--- src/rtl/fifo_pkg.sv ---
// Shared definitions for the FIFO read-side stream controller.
//   reader_state_t : reader FSM states (IDLE / RUN / DRAIN)
//   BUF_DEPTH      : number of entries in the output skid buffer
package fifo_pkg;

    typedef enum logic [1:0] {
        IDLE  = 2'd0,
        RUN   = 2'd1,
        DRAIN = 2'd2
    } reader_state_t;

    localparam int unsigned BUF_DEPTH = 2;

endpackage

--- src/rtl/fifo_reader_skid.sv ---
// Two-entry in-order buffer that holds words returned by the FIFO until the
// stream consumer accepts them. The head entry drives the stream directly.
// Ports:
//   clk, rst    : clock, synchronous active-high reset
//   push, data  : write one word (the captured FIFO read data)
//   pop         : head word accepted downstream (only asserted when head_valid)
//   occ         : current occupancy, 0..2
//   head_data   : oldest buffered word
//   head_valid  : buffer not empty
module fifo_reader_skid
    import fifo_pkg::*;
#(
    parameter int WIDTH = 4
) (
    input  logic             clk,
    input  logic             rst,
    input  logic             push,
    input  logic [WIDTH-1:0] data,
    input  logic             pop,
    output logic [1:0]       occ,
    output logic [WIDTH-1:0] head_data,
    output logic             head_valid
);

    logic [WIDTH-1:0] entry0;
    logic [WIDTH-1:0] entry1;
    logic [1:0]       occ_q;

    always_ff @(posedge clk) begin
        if (rst) begin
            entry0 <= '0;
            entry1 <= '0;
            occ_q  <= '0;
        end else begin
            case ({push, pop})
                2'b10: begin
                    if (occ_q == 2'd0) entry0 <= data;
                    else               entry1 <= data;
                    occ_q <= occ_q + 2'd1;
                end
                2'b01: begin
                    entry0 <= entry1;
                    occ_q  <= occ_q - 2'd1;
                end
                2'b11: begin
                    // Capture and pop together: occupancy unchanged, the new
                    // word lands behind whatever remains after the pop.
                    if (occ_q == 2'd1) begin
                        entry0 <= data;
                    end else begin
                        entry0 <= entry1;
                        entry1 <= data;
                    end
                end
                default: ;
            endcase
        end
    end

    always_ff @(posedge clk) begin
        if (!rst) begin
            assert ({30'b0, occ_q} <= BUF_DEPTH);
        end
    end

    assign occ        = occ_q;
    assign head_data  = entry0;
    assign head_valid = (occ_q != 2'd0);

endmodule

--- src/rtl/fifo_stream_reader.sv ---
// Read-side controller for the synchronous FIFO: issues read strobes with a
// credit check, absorbs the FIFO's one-cycle read latency and presents the
// words on a valid/ready stream.
// Optional feature macro: FIFO_READER_STATS_EN adds the drained_count port.
// Ports:
//   clk, rst       : clock, synchronous active-high reset
//   en             : 1 = fetch from the FIFO, 0 = stop fetching and drain
//   fifo_data      : FIFO read data, valid the cycle after fifo_read
//   fifo_empty     : FIFO empty flag
//   fifo_read      : FIFO read strobe
//   m_data/m_valid : stream output, m_ready stream backpressure
//   busy           : activity in progress (not IDLE, data buffered or in flight)
//   drained_count  : stream transfers, modulo 2^CNT_W (stats build only)
module fifo_stream_reader
    import fifo_pkg::*;
#(
    parameter int WIDTH = 4
`ifdef FIFO_READER_STATS_EN
    ,
    parameter int CNT_W = 16
`endif
) (
    input  logic             clk,
    input  logic             rst,
    input  logic             en,
    input  logic [WIDTH-1:0] fifo_data,
    input  logic             fifo_empty,
    output logic             fifo_read,
    output logic [WIDTH-1:0] m_data,
    output logic             m_valid,
    input  logic             m_ready,
    output logic             busy
`ifdef FIFO_READER_STATS_EN
    ,
    output logic [CNT_W-1:0] drained_count
`endif
);

    reader_state_t state;
    logic          inflight;
    logic          pop;
    logic [1:0]    occ;
    logic [2:0]    credit;

    assign pop = m_valid && m_ready;

    // Words already committed (buffered + in flight) must stay below the
    // buffer depth once this cycle's pop is accounted for.
    always_comb begin
        credit    = {1'b0, occ} + {2'b0, inflight};
        fifo_read = !rst && (state == RUN) && !fifo_empty &&
                    (credit < (3'(BUF_DEPTH) + {2'b0, pop}));
    end

    always_ff @(posedge clk) begin
        if (rst) begin
            state    <= IDLE;
            inflight <= 1'b0;
        end else begin
            inflight <= fifo_read;
            unique case (state)
                IDLE:  if (en) state <= RUN;
                RUN:   if (!en) state <= DRAIN;
                DRAIN: begin
                    if (!inflight && occ == 2'd0) state <= IDLE;
                    else if (en)                  state <= RUN;
                end
                default: state <= IDLE;
            endcase
        end
    end

    fifo_reader_skid #(
        .WIDTH(WIDTH)
    ) u_skid (
        .clk       (clk),
        .rst       (rst),
        .push      (inflight),
        .data      (fifo_data),
        .pop       (pop),
        .occ       (occ),
        .head_data (m_data),
        .head_valid(m_valid)
    );

    assign busy = (state != IDLE) || (occ != 2'd0) || inflight;

`ifdef FIFO_READER_STATS_EN
    always_ff @(posedge clk) begin
        if (rst)      drained_count <= '0;
        else if (pop) drained_count <= drained_count + 1'b1;
    end
`endif

endmodule

--- config.mk ---
export PLATFORM = asap7
export DESIGN_NAME = fifo_stream_reader
export DESIGN_NICKNAME = d
export VERILOG_FILES = /design/src/rtl/fifo_pkg.sv /design/src/rtl/fifo_reader_skid.sv /design/src/rtl/fifo_stream_reader.sv
export SDC_FILE = /design/constraint.sdc
export NUM_CORES = 1
export LEC_CHECK = 0
export BUFFER_PORTS_ARGS = -buffer_cell BUFx2_ASAP7_75t_R
export CORE_UTILIZATION = 35
export CORNER = TC
export CTS_BUF_LIST = BUFx8_ASAP7_75t_R
export DETAILED_ROUTE_END_ITERATION = 16
export HOLD_SLACK_MARGIN = 8.0
export PLACE_DENSITY_LB_ADDON = 0.1
export SLEW_MARGIN = 25
export SYNTH_ARGS = -nofsm -noshare
export SYNTH_HDL_FRONTEND = slang
export SYNTH_HIERARCHICAL = 1
export SYNTH_MINIMUM_KEEP_SIZE = 0
export SYNTH_SLANG_ARGS = --single-unit
--- constraint.sdc ---
# times in ps, capacitances in fF
create_clock -name clk -period 695 [get_ports clk]
set_input_delay 34.75 -clock clk [delete_from_list [all_inputs] [get_ports clk]]
set_output_delay 34.75 -clock clk [all_outputs]
set_load 5 [all_outputs]
=== Yosys cells after proc, flatten, opt, wreduce, memory -nomap -nowiden ===
Cells that the tools add are included.
Widths: inputs -> output; s select.

* Register bits: 13
* Word-level logic and storage cells: 50
* Bits of input ports: 9
* Output and inout port bits: 7

* Add/sub/neg operators: 4
* Eq/ne operators: 10
* $lt $le $gt $ge: 1
* Muxes and demuxes: 11
* Reduce and logical (&&, ||, !) cells: 19

{| class="wikitable"
|+ Operators by type and width
! kind !! number
|-
| $mux 4 || 4
|-
| $pmux 4 s3 || 1
|-
| $pmux 4 s2 || 1
|-
| $reduce_bool 2->1 || 4
|-
| $eq 2x1->1 const B || 3
|-
| $eq 2x2->1 const B || 3
|-
| $mux 2 || 3
|-
| $ne 2x2->1 const B || 3
|-
| $pmux 2 s3 || 1
|-
| $logic_and 1x1->1 || 5
|-
| $logic_not 2->1 || 2
|-
| $pmux 2 s2 || 1
|-
| $add 2x1->3 || 1
|-
| $add 2x1->3 const A || 1
|-
| $logic_not 1->1 || 3
|-
| $lt 3x3->1 || 1
|-
| $reduce_and 3->1 || 1
|-
| $reduce_bool 3->1 || 1
|-
| $add 2x1->2 const B || 1
|-
| $logic_or 1x1->1 || 2
|-
| $ne 2x1->1 const B || 1
|-
| $reduce_and 2->1 || 1
|-
| $sub 2x1->2 const B || 1
|}

=== Longest topological paths before layout ===
Gate-level depths: netlist (run 1).

* Depth in word-level cells: 5
* Mapped depth: 8
* Mapped depth without buffers: 6

=== Cells and area by module ===
The synthesis (run 1) kept the hierarchy.

{| class="wikitable"
|+ Modules (own cells, without submodules)
! module !! seq. area each (um^2) !! cells each !! times used !! area each (um^2)
|-
| fifo_reader_skid || 2.916 || 61 || 1 || 7.669
|-
| fifo_stream_reader || 0.875 || 24 || 1 || 2.683
|}

=== Least setup slack after synthesis (run 1) ===
OpenSTA, ideal clock, no wires.

* Kind: register to register
* From: register u_skid.occ_q[0], in the netlist u_skid/occ[0]
* To: register u_skid.entry1[0]
* Slack: 429.3 ps
* Library setup time: 20.1 ps
* Stages on the path, launching flop included: 8
* Arrival time: 245.5 ps
* Cells stage by stage: DFFHQNx1 NAND2x1 AND2x4 XOR2x2 AO21x1 BUFx6f NAND2x1 OA211x2

* Cells in the longest elaborated chain, start to end: 5
* Elaborated cells between the ends (all ways): 11
* Classes of those cells: eq/ne: 5; mux: 1; reduce/logical: 5

{| class="wikitable"
|+ Ends and longest elaborated chain
! element !! RTL line !! RTL
|-
| start, declared || fifo_reader_skid.sv:27 || <nowiki>logic [1:0] occ_q;</nowiki>
|-
| start signal, assigned || fifo_reader_skid.sv:39 || <nowiki>occ_q <= occ_q + 2'd1;</nowiki>
|-
| start signal, assigned || fifo_reader_skid.sv:43 || <nowiki>occ_q <= occ_q - 2'd1;</nowiki>
|-
| $reduce_bool 2->1 (*) || fifo_reader_skid.sv:68 || <nowiki>assign head_valid = (occ_q != 2'd0);</nowiki>
|-
| via m_valid || fifo_stream_reader.sv:30 || <nowiki>output logic m_valid,</nowiki>
|-
| $logic_and 1x1->1 (*) || fifo_stream_reader.sv:45 || <nowiki>assign pop = m_valid && m_ready;</nowiki>
|-
| via pop || fifo_stream_reader.sv:41 || <nowiki>logic pop;</nowiki>
|-
| $eq 2x2->1 || fifo_reader_skid.sv:35 || <nowiki>case ({push, pop})</nowiki>
|-
| $ne 2x2->1 (no line) / $reduce_bool 2->1 (equally long branches) || -- ||
|-
| $reduce_and 3->1 (no line) || -- ||
|-
| end signal, assigned || fifo_reader_skid.sv:38 || <nowiki>else entry1 <= data;</nowiki>
|-
| end signal, assigned || fifo_reader_skid.sv:52 || <nowiki>entry1 <= data;</nowiki>
|-
| end, declared || fifo_reader_skid.sv:26 || <nowiki>logic [WIDTH-1:0] entry1;</nowiki>
|}

The timed path passes the listed nets; every way through them passes the cells marked *.
A chain may end at the register's enable or synchronous reset.

=== Final worst setup path (run 1) ===
* From: register u_skid.occ_q[1], in the netlist u_skid/occ[1]
* To: output fifo_read

* Cells in the longest elaborated chain, start to end: 5
* Elaborated cells between the ends (all ways): 6
* Classes of those cells: add/sub: 2; order compare: 1; reduce/logical: 3

{| class="wikitable"
|+ Ends and longest elaborated chain
! element !! RTL line !! RTL
|-
| $reduce_bool 2->1 || fifo_reader_skid.sv:68 ||
|-
| $logic_and 1x1->1 || fifo_stream_reader.sv:45 ||
|-
| via pop || fifo_stream_reader.sv:41 ||
|-
| $add 2x1->3 || fifo_stream_reader.sv:52 || <nowiki>(credit < (3'(BUF_DEPTH) + {2'b0, pop}));</nowiki>
|-
| $lt 3x3->1 || fifo_stream_reader.sv:52 ||
|-
| $logic_and 1x1->1 || fifo_stream_reader.sv:51 || <nowiki>fifo_read = !rst && (state == RUN) && !fifo_empty &&</nowiki>
|-
| end, declared || fifo_stream_reader.sv:28 || <nowiki>output logic fifo_read,</nowiki>
|}

The timed path passes the listed nets, and every way through them passes these cells.

==> results of run 1 <==
## cell usage after synthesis
master / n
OAI21x1: 1
INVx2: 1
AND5x1: 2
AND3x1: 2
AO21x1: 1
BUFx6f: 3
DFFHQNx1: 13
XNOR2x2: 1
OR4x1: 1
AO32x1: 5
NAND2x2: 1
AOI21x1: 1
AND2x4: 1
OA211x2: 5
OR3x1: 3
INVx1: 17
AO31x2: 1
BUFx2: 1
NOR2x1: 5
AND2x2: 2
XOR2x2: 1
OR2x2: 5
OA21x2: 3
NAND2x1: 9
## layer usage
metal | GRT usage [%] | wire [µm] | vias to the layer above
M1 | - | - | 308
M2 | 8.76 | 78 | 351
M3 | 6.14 | 63 | 32
M4 | 1.96 | 11 | 11
M5 | 2.44 | 9 | 0
M6 | 0 | 0 | 0
M7 | 0 | 0 | -
## power by group
part	total (µW)	internal, µW	switching [µW]
Sequential	31.5	28.0	3.53
Clock	23.2	15.0	8.23
Combinational	35.3	16.5	18.7
Total	90.0	59.5	30.5
## state kept, by name, summed over array words and instances (netlist names)
register,flops
inflight,1
u_skid/entry1,4
state,2
u_skid/head_data,4
u_skid/occ,2
## through the flow
step                area, µm²  total power [µW]  cells
floorplan                10.4              64.0     85
global placement         12.0              67.5    134
detailed placement       12.0              67.6    134
CTS                      12.6              90.5    138
global route             12.6              93.3    138
finish                   12.6              90.0    138
## cells by family after synthesis
group	after synthesis	synth area share (%)
AO/OA/AOI/OAI	17	19.6
flip-flops	13	36.6
XOR/XNOR	2	3.10
AND/OR/NAND/NOR	31	28.0
buffers and inverters	22	12.7
## how the worst max path moves through the flow
stage,start,to,slack (ps),depth (start not counted)
final,u_skid/occ[1],fifo_read,395,5
after global placement,u_skid/occ[1],u_skid/entry1[2],433,6
after detailed placement,u_skid/occ[1],u_skid/entry1[1],428,6
after floorplan,u_skid/occ[0],u_skid/entry1[0],429,7
after CTS,u_skid/occ[1],fifo_read,393,5
after global routing,u_skid/occ[1],fifo_read,387,5
## layout make-up
cell class                 instances  area [µm²]
fill                             159        15.1
sequential                        13        3.79
multi-input combinational         50        5.25
tap                               38        1.11
inverter                          18       0.802
clock buffer                       3       0.525
timing repair buffer              15        1.09
clock inverter                     1      0.0583
==> impl_metrics.env, run 1 <==
export IMPL_syn_nets=94
export IMPL_vdd_ir_drop_max_uv=2280
export IMPL_syn_area_um2=10.4
export IMPL_crit_chain="NAND2x1 > AND2x4 > AO31x2 > AND5x1 > BUFx2"
export IMPL_slew_headroom_pct=78.4
export IMPL_drtIter0Drc=19
export IMPL_synth_area_top_cells="DFFHQNx1, NAND2x1, INVx1, AO32x1, OA211x2"
export IMPL_grt_overflow=0
export IMPL_whs_path_depth=2
export IMPL_worst_slew_pin_slew_ps=69.0
export IMPL_crit_arrival_ps=265
export IMPL_fmax_mhz=3330
export IMPL_num_rows=19
export IMPL_clk_pin_slew_ps=12
export IMPL_ioPinCount=16
export IMPL_worst_r2r_path_depth=6
export IMPL_ctsHoldBuffers=0
export IMPL_cts_tree="done"
export IMPL_htreeDepth=1
export IMPL_finalClockSkew_ps=1.41
export IMPL_worst_hold_slack_ps=19.3
export IMPL_wire_per_inst_um=1.17
export IMPL_cts_path_max_buffers=2
export IMPL_die_area_um2=55.3
export IMPL_synth_avg_cell_area_um2=0.122
export IMPL_cp_num_buf_inv=1
export IMPL_final_hold_viol_count=0
export IMPL_min_from="rst"
export IMPL_grt_max_degree=10
export IMPL_setup_viol=0
export IMPL_ctsResizeCount=0
export IMPL_start_kind="flop"
export IMPL_diodes=0
export IMPL_insertion_delay_ps=43
export IMPL_drive_gt1_share_pct=40.0
export IMPL_firstDrtPassIters=2
export IMPL_power_density_nw_per_um2=7130
export IMPL_die_h_um=7.44
export IMPL_io_buffers=15
export IMPL_drcViolationCount=0
export IMPL_report_final_slew_viol_count=0
export IMPL_required_ps=660
export IMPL_cts_sinks=13
export IMPL_place_gp_congestion=0.468
export IMPL_dp_slack_ps=428
export IMPL_reg2reg_to="u_skid/entry1[2]"
export IMPL_rrSetupSlack_ps=430
export IMPL_cp_top_family="simple AND/OR/NAND/NOR gates"
export IMPL_setup_ws_ps=395
export IMPL_clock_root_buffer="BUFx8"
export IMPL_synth_warnings=33
export IMPL_rr_startpoint="u_skid/occ[1]"
export IMPL_period_minus_slack_ps=300
export IMPL_rsz0062_at_grt="false"
export IMPL_yosysTopAreaCellShare_pct=36.6
export IMPL_start_util_pct=37.4
export IMPL_vias=702
export IMPL_grt_usage_pct=3.87
export IMPL_cts_setup_buffers=0
export IMPL_synth_cell_types=24
export IMPL_p_leak_uw=0.0112
export IMPL_grt_pass1_vias=699
export IMPL_final_cell_mix="INVx1, BUFx2, DFFHQNx1"
export IMPL_worstSetupPathType="reg -> out"
export IMPL_holdPathEnd="u_skid/occ[1]"
export IMPL_nNetsFinal=110
export IMPL_grt_pass1_wl_um=278
export IMPL_cts_buffers=3
export IMPL_setup_worst_path_end_class="primary output"
export IMPL_path_max_fanout=6
export IMPL_ys_ff_latch=13
export IMPL_die_w_um=7.44
export IMPL_worstHoldPathType="in -> reg"
export IMPL_wl_um=162
export IMPL_syn_to_final_growth_pct=22.0
export IMPL_status="finished, final reports clean"
export IMPL_drtAntennaViolNets=0
export IMPL_layout_commonest_cell="INVx1"
export IMPL_critPathSlowestCell="DFFHQNx1"
export IMPL_vias_per_cell=5.09
export IMPL_coreArea_um2=27.7
export IMPL_synth_cells=85
export IMPL_fin_tns_setup_ps=0
export IMPL_fin_util_pct=45.6
export IMPL_crit_path_max_incr_delay_ps=76
export IMPL_maxCapViolations=0
export IMPL_hpwl_um=129
export IMPL_seq_area_frac_synth_pct=36.6
export IMPL_synth_largest_area_cell="DFFHQNx1"
export IMPL_fin_crit_sh_pct=43.2
Note: power is estimated with default switching activity, not from simulation.
==> run 2, diff against run 1 <==
==> constraint.sdc (replaced) <==
# times in ps, capacitances in fF
create_clock -name clk -period 268 [get_ports clk]
set_input_delay 13.4 -clock clk [delete_from_list [all_inputs] [get_ports clk]]
set_output_delay 13.4 -clock clk [all_outputs]
set_load 5 [all_outputs]
==> run 2 against run 1 <==
Cell count is 6.5% higher. Die area stayed put. Count of clock-buffer cells in the layout stayed put. Highest routed layer unchanged.
==> impl_metrics.env, run 2 (synthesized netlist as in run 1, its figures left out) <==
export IMPL_path_max_fanout=4
export IMPL_firstDrtPassIters=2
export IMPL_start_util_pct=37.4
export IMPL_grt_max_degree=10
export IMPL_cts_setup_buffers=0
export IMPL_final_cell_mix="BUFx2, INVx1, DFFHQNx1"
export IMPL_setup_viol=0
export IMPL_die_h_um=7.44
export IMPL_wire_per_inst_um=1.14
export IMPL_layout_commonest_cell="BUFx2"
export IMPL_wl_m3_um=68
export IMPL_place_area_um2=12.2
export IMPL_p_leak_uw=0.0120
export IMPL_slew_headroom_pct=79.9
export IMPL_fin_util_pct=48.0
export IMPL_status="finished, final reports clean"
export IMPL_fin_tns_setup_ps=0
export IMPL_seqPwrFrac_pct=32.8
export IMPL_power_density_nw_per_um2=17900
export IMPL_finalClockSkew_ps=1.39
export IMPL_vias_per_cell=5.09
export IMPL_ff_latch_area_um2=3.79
export IMPL_io_buffers=15
export IMPL_worstSetupPathType="reg -> out"
export IMPL_endpoint="fifo_read"
export IMPL_drive_gt1_share_pct=44.0
export IMPL_whs_path_depth=3
export IMPL_clk_pin_slew_ps=13
export IMPL_grt_usage_pct=3.92
export IMPL_crit_arrival_ps=248
export IMPL_routed_wl_m4_um=9
export IMPL_vias=748
export IMPL_worst_r2r_path_depth=6
export IMPL_cts_path_max_buffers=2
export IMPL_num_rows=19
export IMPL_worst_slew_pin_slew_ps=64.4
export IMPL_diodes=0
export IMPL_critPathLaunch="u_skid/occ[0]"
export IMPL_die_area_um2=55.3
export IMPL_nNetsFinal=119
export IMPL_start_kind="flop"
export IMPL_rsz0062_at_grt="false"
export IMPL_drtAntennaViolNets=0
export IMPL_ctsResizeCount=0
export IMPL_required_ps=255
export IMPL_grt_overflow=0
export IMPL_ioPinCount=16
export IMPL_worstHoldPathType="in -> reg"
export IMPL_drcViolationCount=0
export IMPL_rrSetupSlack_ps=36
export IMPL_m2Wirelength_um=80
export IMPL_vdd_ir_drop_max_uv=7160
export IMPL_num_fill_cells=158
export IMPL_cts_tree="done"
export IMPL_place_gp_congestion=0.459
export IMPL_power_frac_clock_pct=24.8
export IMPL_fin_area_um2=13.3
export IMPL_fin_crit_sh_pct=97.4
export IMPL_die_w_um=7.44
export IMPL_cts_buffers=3
export IMPL_multi_input_area_um2=5.25
export IMPL_cts_sinks=13
export IMPL_report_final_slew_viol_count=0
export IMPL_wl_um=168
export IMPL_drtIter0Drc=4
export IMPL_rr_startpoint="u_skid/occ[0]"
export IMPL_grt_pass1_wl_um=286
export IMPL_p_comb_share_pct=42.3
export IMPL_switching_share_pct=33.3
export IMPL_syn_to_final_growth_pct=28.4
export IMPL_htreeDepth=1
export IMPL_final_hold_viol_count=0
export IMPL_fmax_mhz=3830
export IMPL_coreArea_um2=27.7
export IMPL_hpwl_um=134
export IMPL_switchingPower_uw=79.2
export IMPL_cellInternalPower_uw=159
export IMPL_min_from="rst"
export IMPL_period_minus_slack_ps=261
export IMPL_grt_pass1_vias=758
export IMPL_reg2reg_to="u_skid/entry1[2]"
export IMPL_maxCapViolations=0
export IMPL_clock_root_buffer="BUFx8"
export IMPL_insertion_delay_ps=43
export IMPL_setup_worst_path_end_class="primary output"
[run 2: cell count changes in the layout (fill, tap and decap cells not counted), sizes merged]
cell,before,now
BUF,18,27
[run 2: stage by stage]
stage | hold slack, ps | setup slack (ps) | cells | total power [µW]
3_5_place_dp | 44.5 | 30.7 | 136 | 179
2_1_floorplan | 27.7 | 2.35 | 85 | 166
5_1_grt | 15.5 | 1.59 | 147 | 245
4_1_cts | 13.7 | 6.90 | 147 | 239
6_report | 12.4 | 6.98 | 147 | 238
3_3_place_gp | 45.2 | 34.1 | 136 | 179
[run 2: per-layer routing]
| layer | vias up | share of wire [%] | track usage (%) |
|---|---|---|---|
| M5 | 0 | 5.4 | 2.29 |
| M1 | 326 | - | - |
| M2 | 377 | 48 | 8.56 |
| M7 | - | 0 | 0 |
| M6 | 0 | 0 | 0 |
| M4 | 14 | 5.4 | 1.59 |
| M3 | 31 | 40 | 6.91 |
[run 2: power groups by stage]
stage | clock (µW) | combinational (µW) | sequential [µW]
6_report | 59.1 | 101 | 78.1
3_3_place_gp | 0 | 99.4 | 79.7
5_1_grt | 61.5 | 105 | 78.6
4_1_cts | 59.5 | 101 | 78.2
2_1_floorplan | 0 | 85.7 | 80.3
3_5_place_dp | 0 | 99.4 | 79.8
[run 2: worst min path at each step]
stage	to	slack (ps)
floorplan	inflight	28
global placement	inflight	45
detailed placement	u_skid/occ[1]	44
CTS	u_skid/occ[1]	14
global route	inflight	15
finish	u_skid/occ[1]	12
[run 2: cell type report]
class | count | area share (%)
Clock buffer | 3 | 3.95
Tap cell | 38 | 8.33
Multi-Input combinational cell | 50 | 39.5
Timing Repair Buffer | 24 | 13.4
Sequential cell | 13 | 28.5
Inverter | 18 | 6.03
Clock inverter | 1 | 0.329
[run 2: what timing repair did]
item | CTS | global route
hold endpoints to repair | 7 | 0
setup endpoints to repair | 0 | 0
hold buffers | 7 | 0
[run 2: worst max-delay path, stage by stage, from the launching register on]
cell      delay (ps)
DFFHQNx1          56
BUFx3             24
INVx1             15
INVx1             16
AO31x2            24
AND5x1            39
BUFx2             28
==> run 3, diff against run 2 <==
--- a/config.mk
+++ b/config.mk
@@ -5,11 +5,11 @@
 export SDC_FILE = /design/constraint.sdc
 export NUM_CORES = 1
 export LEC_CHECK = 0
-export BUFFER_PORTS_ARGS = -buffer_cell BUFx2_ASAP7_75t_R
 export CORE_UTILIZATION = 35
 export CORNER = TC
 export CTS_BUF_LIST = BUFx8_ASAP7_75t_R
 export DETAILED_ROUTE_END_ITERATION = 16
+export DONT_BUFFER_PORTS = 1
 export HOLD_SLACK_MARGIN = 8.0
 export PLACE_DENSITY_LB_ADDON = 0.1
 export SLEW_MARGIN = 25
==> run 3 against run 2 <==
Sequential power barely moved. Sequential share of layout area is 1.1 points higher. Worst hold slack worse by 2.4 ps. Utilization down 1.8 points. First-iteration DRC count is 25% higher. Largest cell class unchanged.
==> impl_metrics.env, run 3 (synthesized netlist as in run 1, its figures left out) <==
export IMPL_power_frac_clock_pct=25.1
export IMPL_cellInternalPower_uw=155
export IMPL_worstSetupPathType="reg -> out"
export IMPL_wl_um=179
export IMPL_ctsResizeCount=0
export IMPL_cts_path_max_buffers=2
export IMPL_vdd_ir_drop_max_uv=6810
export IMPL_switchingPower_uw=78.1
export IMPL_start_kind="flop"
export IMPL_drcViolationCount=0
export IMPL_p_comb_share_pct=41.5
export IMPL_switching_share_pct=33.4
export IMPL_cts_setup_buffers=0
export IMPL_num_rows=19
export IMPL_finalClockSkew_ps=1.21
export IMPL_power_density_nw_per_um2=18200
export IMPL_clock_root_buffer="BUFx8"
export IMPL_report_final_slew_viol_count=0
export IMPL_rsz0062_at_grt="false"
export IMPL_syn_to_final_growth_pct=23.7
export IMPL_cts_tree="done"
export IMPL_ioPinCount=16
export IMPL_place_area_um2=11.2
export IMPL_required_ps=255
export IMPL_fin_area_um2=12.8
export IMPL_slew_headroom_pct=79.7
export IMPL_grt_overflow=0
export IMPL_die_area_um2=55.3
export IMPL_vias_per_cell=5.21
export IMPL_worst_slew_pin_slew_ps=65.1
export IMPL_ctsHoldBuffers=14
export IMPL_crit_arrival_ps=238
export IMPL_grt_max_degree=10
export IMPL_grt_usage_pct=4.20
export IMPL_coreArea_um2=27.7
export IMPL_firstDrtPassIters=2
export IMPL_p_leak_uw=0.0113
export IMPL_hpwl_um=131
export IMPL_setup_viol=0
export IMPL_num_fill_cells=161
export IMPL_fin_util_pct=46.2
export IMPL_place_gp_congestion=0.483
export IMPL_layout_commonest_cell="INVx1"
export IMPL_setup_worst_path_end_class="primary output"
export IMPL_grt_pass1_vias=718
export IMPL_maxCapViolations=0
export IMPL_start_util_pct=37.4
export IMPL_grt_pass1_wl_um=303
export IMPL_drtAntennaViolNets=0
export IMPL_worstHoldPathType="in -> reg"
export IMPL_clk_pin_slew_ps=12
export IMPL_io_buffers=0
export IMPL_die_w_um=7.44
export IMPL_fin_tns_setup_ps=0
export IMPL_die_h_um=7.44
export IMPL_wire_per_inst_um=1.28
export IMPL_insertion_delay_ps=43
export IMPL_path_max_fanout=4
export IMPL_fmax_mhz=3980
export IMPL_setup_ws_ps=16.6
export IMPL_drtIter0Drc=5
export IMPL_dp_slack_ps=30.6
export IMPL_final_hold_viol_count=0
export IMPL_period_minus_slack_ps=251
export IMPL_diodes=0
export IMPL_nNetsFinal=112
export IMPL_drive_gt1_share_pct=40.2
export IMPL_vias=730
export IMPL_seqPwrFrac_pct=33.5
export IMPL_htreeDepth=1
export IMPL_status="finished, final reports clean"
export IMPL_cts_buffers=3
export IMPL_fin_crit_sh_pct=93.8
export IMPL_final_cell_mix="INVx1, BUFx2, DFFHQNx1"
export IMPL_cts_sinks=13
## run 3: cell count changes in the layout (fill, tap and decap cells not counted), sizes merged
cell,before,now
BUF,27,20
## run 3: critical path, cell delays in order (launching register included)
cell,delay [ps]
DFFHQNx1,56
BUFx3,25
INVx1,15
INVx1,17
AO31x2,24
AND5x1,58
## run 3: final timing paths
| path | from | to | slack [ps] | depth (start not counted) |
|---|---|---|---|---|
| max | u_skid/occ[0] | fifo_read | 17 | 5 |
| min | en | state[0] | 10 | 2 |
| max reg2reg | u_skid/occ[1] | u_skid/entry1[0] | 34 | 6 |
| min reg2reg | u_skid/head_data[3] | u_skid/head_data[3] | 74 | 2 |
## run 3: area by class of cell
type                    instances  area, µm²  share of cell area [%]
clock inverters                 1     0.0437                   0.342
multi-input cells              50       5.25                    41.0
clock buffers                   3      0.525                    4.10
flip-flops and latches         13       3.79                    29.6
repair buffers                 17       1.28                    10.0
well taps                      38       1.11                    8.66
inverters                      18      0.802                    6.26
## run 3: metrics by stage
step | hold WS, ps | total power [µW] | std cells
final | 9.98 | 234 | 140
after global routing | 9.70 | 242 | 140
after CTS | 9.55 | 235 | 140
after detailed placement | 9.61 | 171 | 122
after global placement | 9.37 | 171 | 122
after floorplan | 27.7 | 166 | 85
## run 3: per-layer routing
layer	track usage [%]	wire (µm)
M3	7.19	75
M6	0	0
M5	2.44	11
M7	0	0
M4	1.67	11
M2	9.46	81
## run 3: power by group through the flow
stage / logic [µW] / clock network [µW] / registers (µW)
3_3_place_gp: 91.4 / 0 / 79.8
2_1_floorplan: 85.7 / 0 / 80.3
4_1_cts: 97.5 / 59.5 / 78.2
6_report: 96.8 / 58.6 / 78.2
5_1_grt: 102 / 61.4 / 78.6
3_5_place_dp: 91.6 / 0 / 79.9
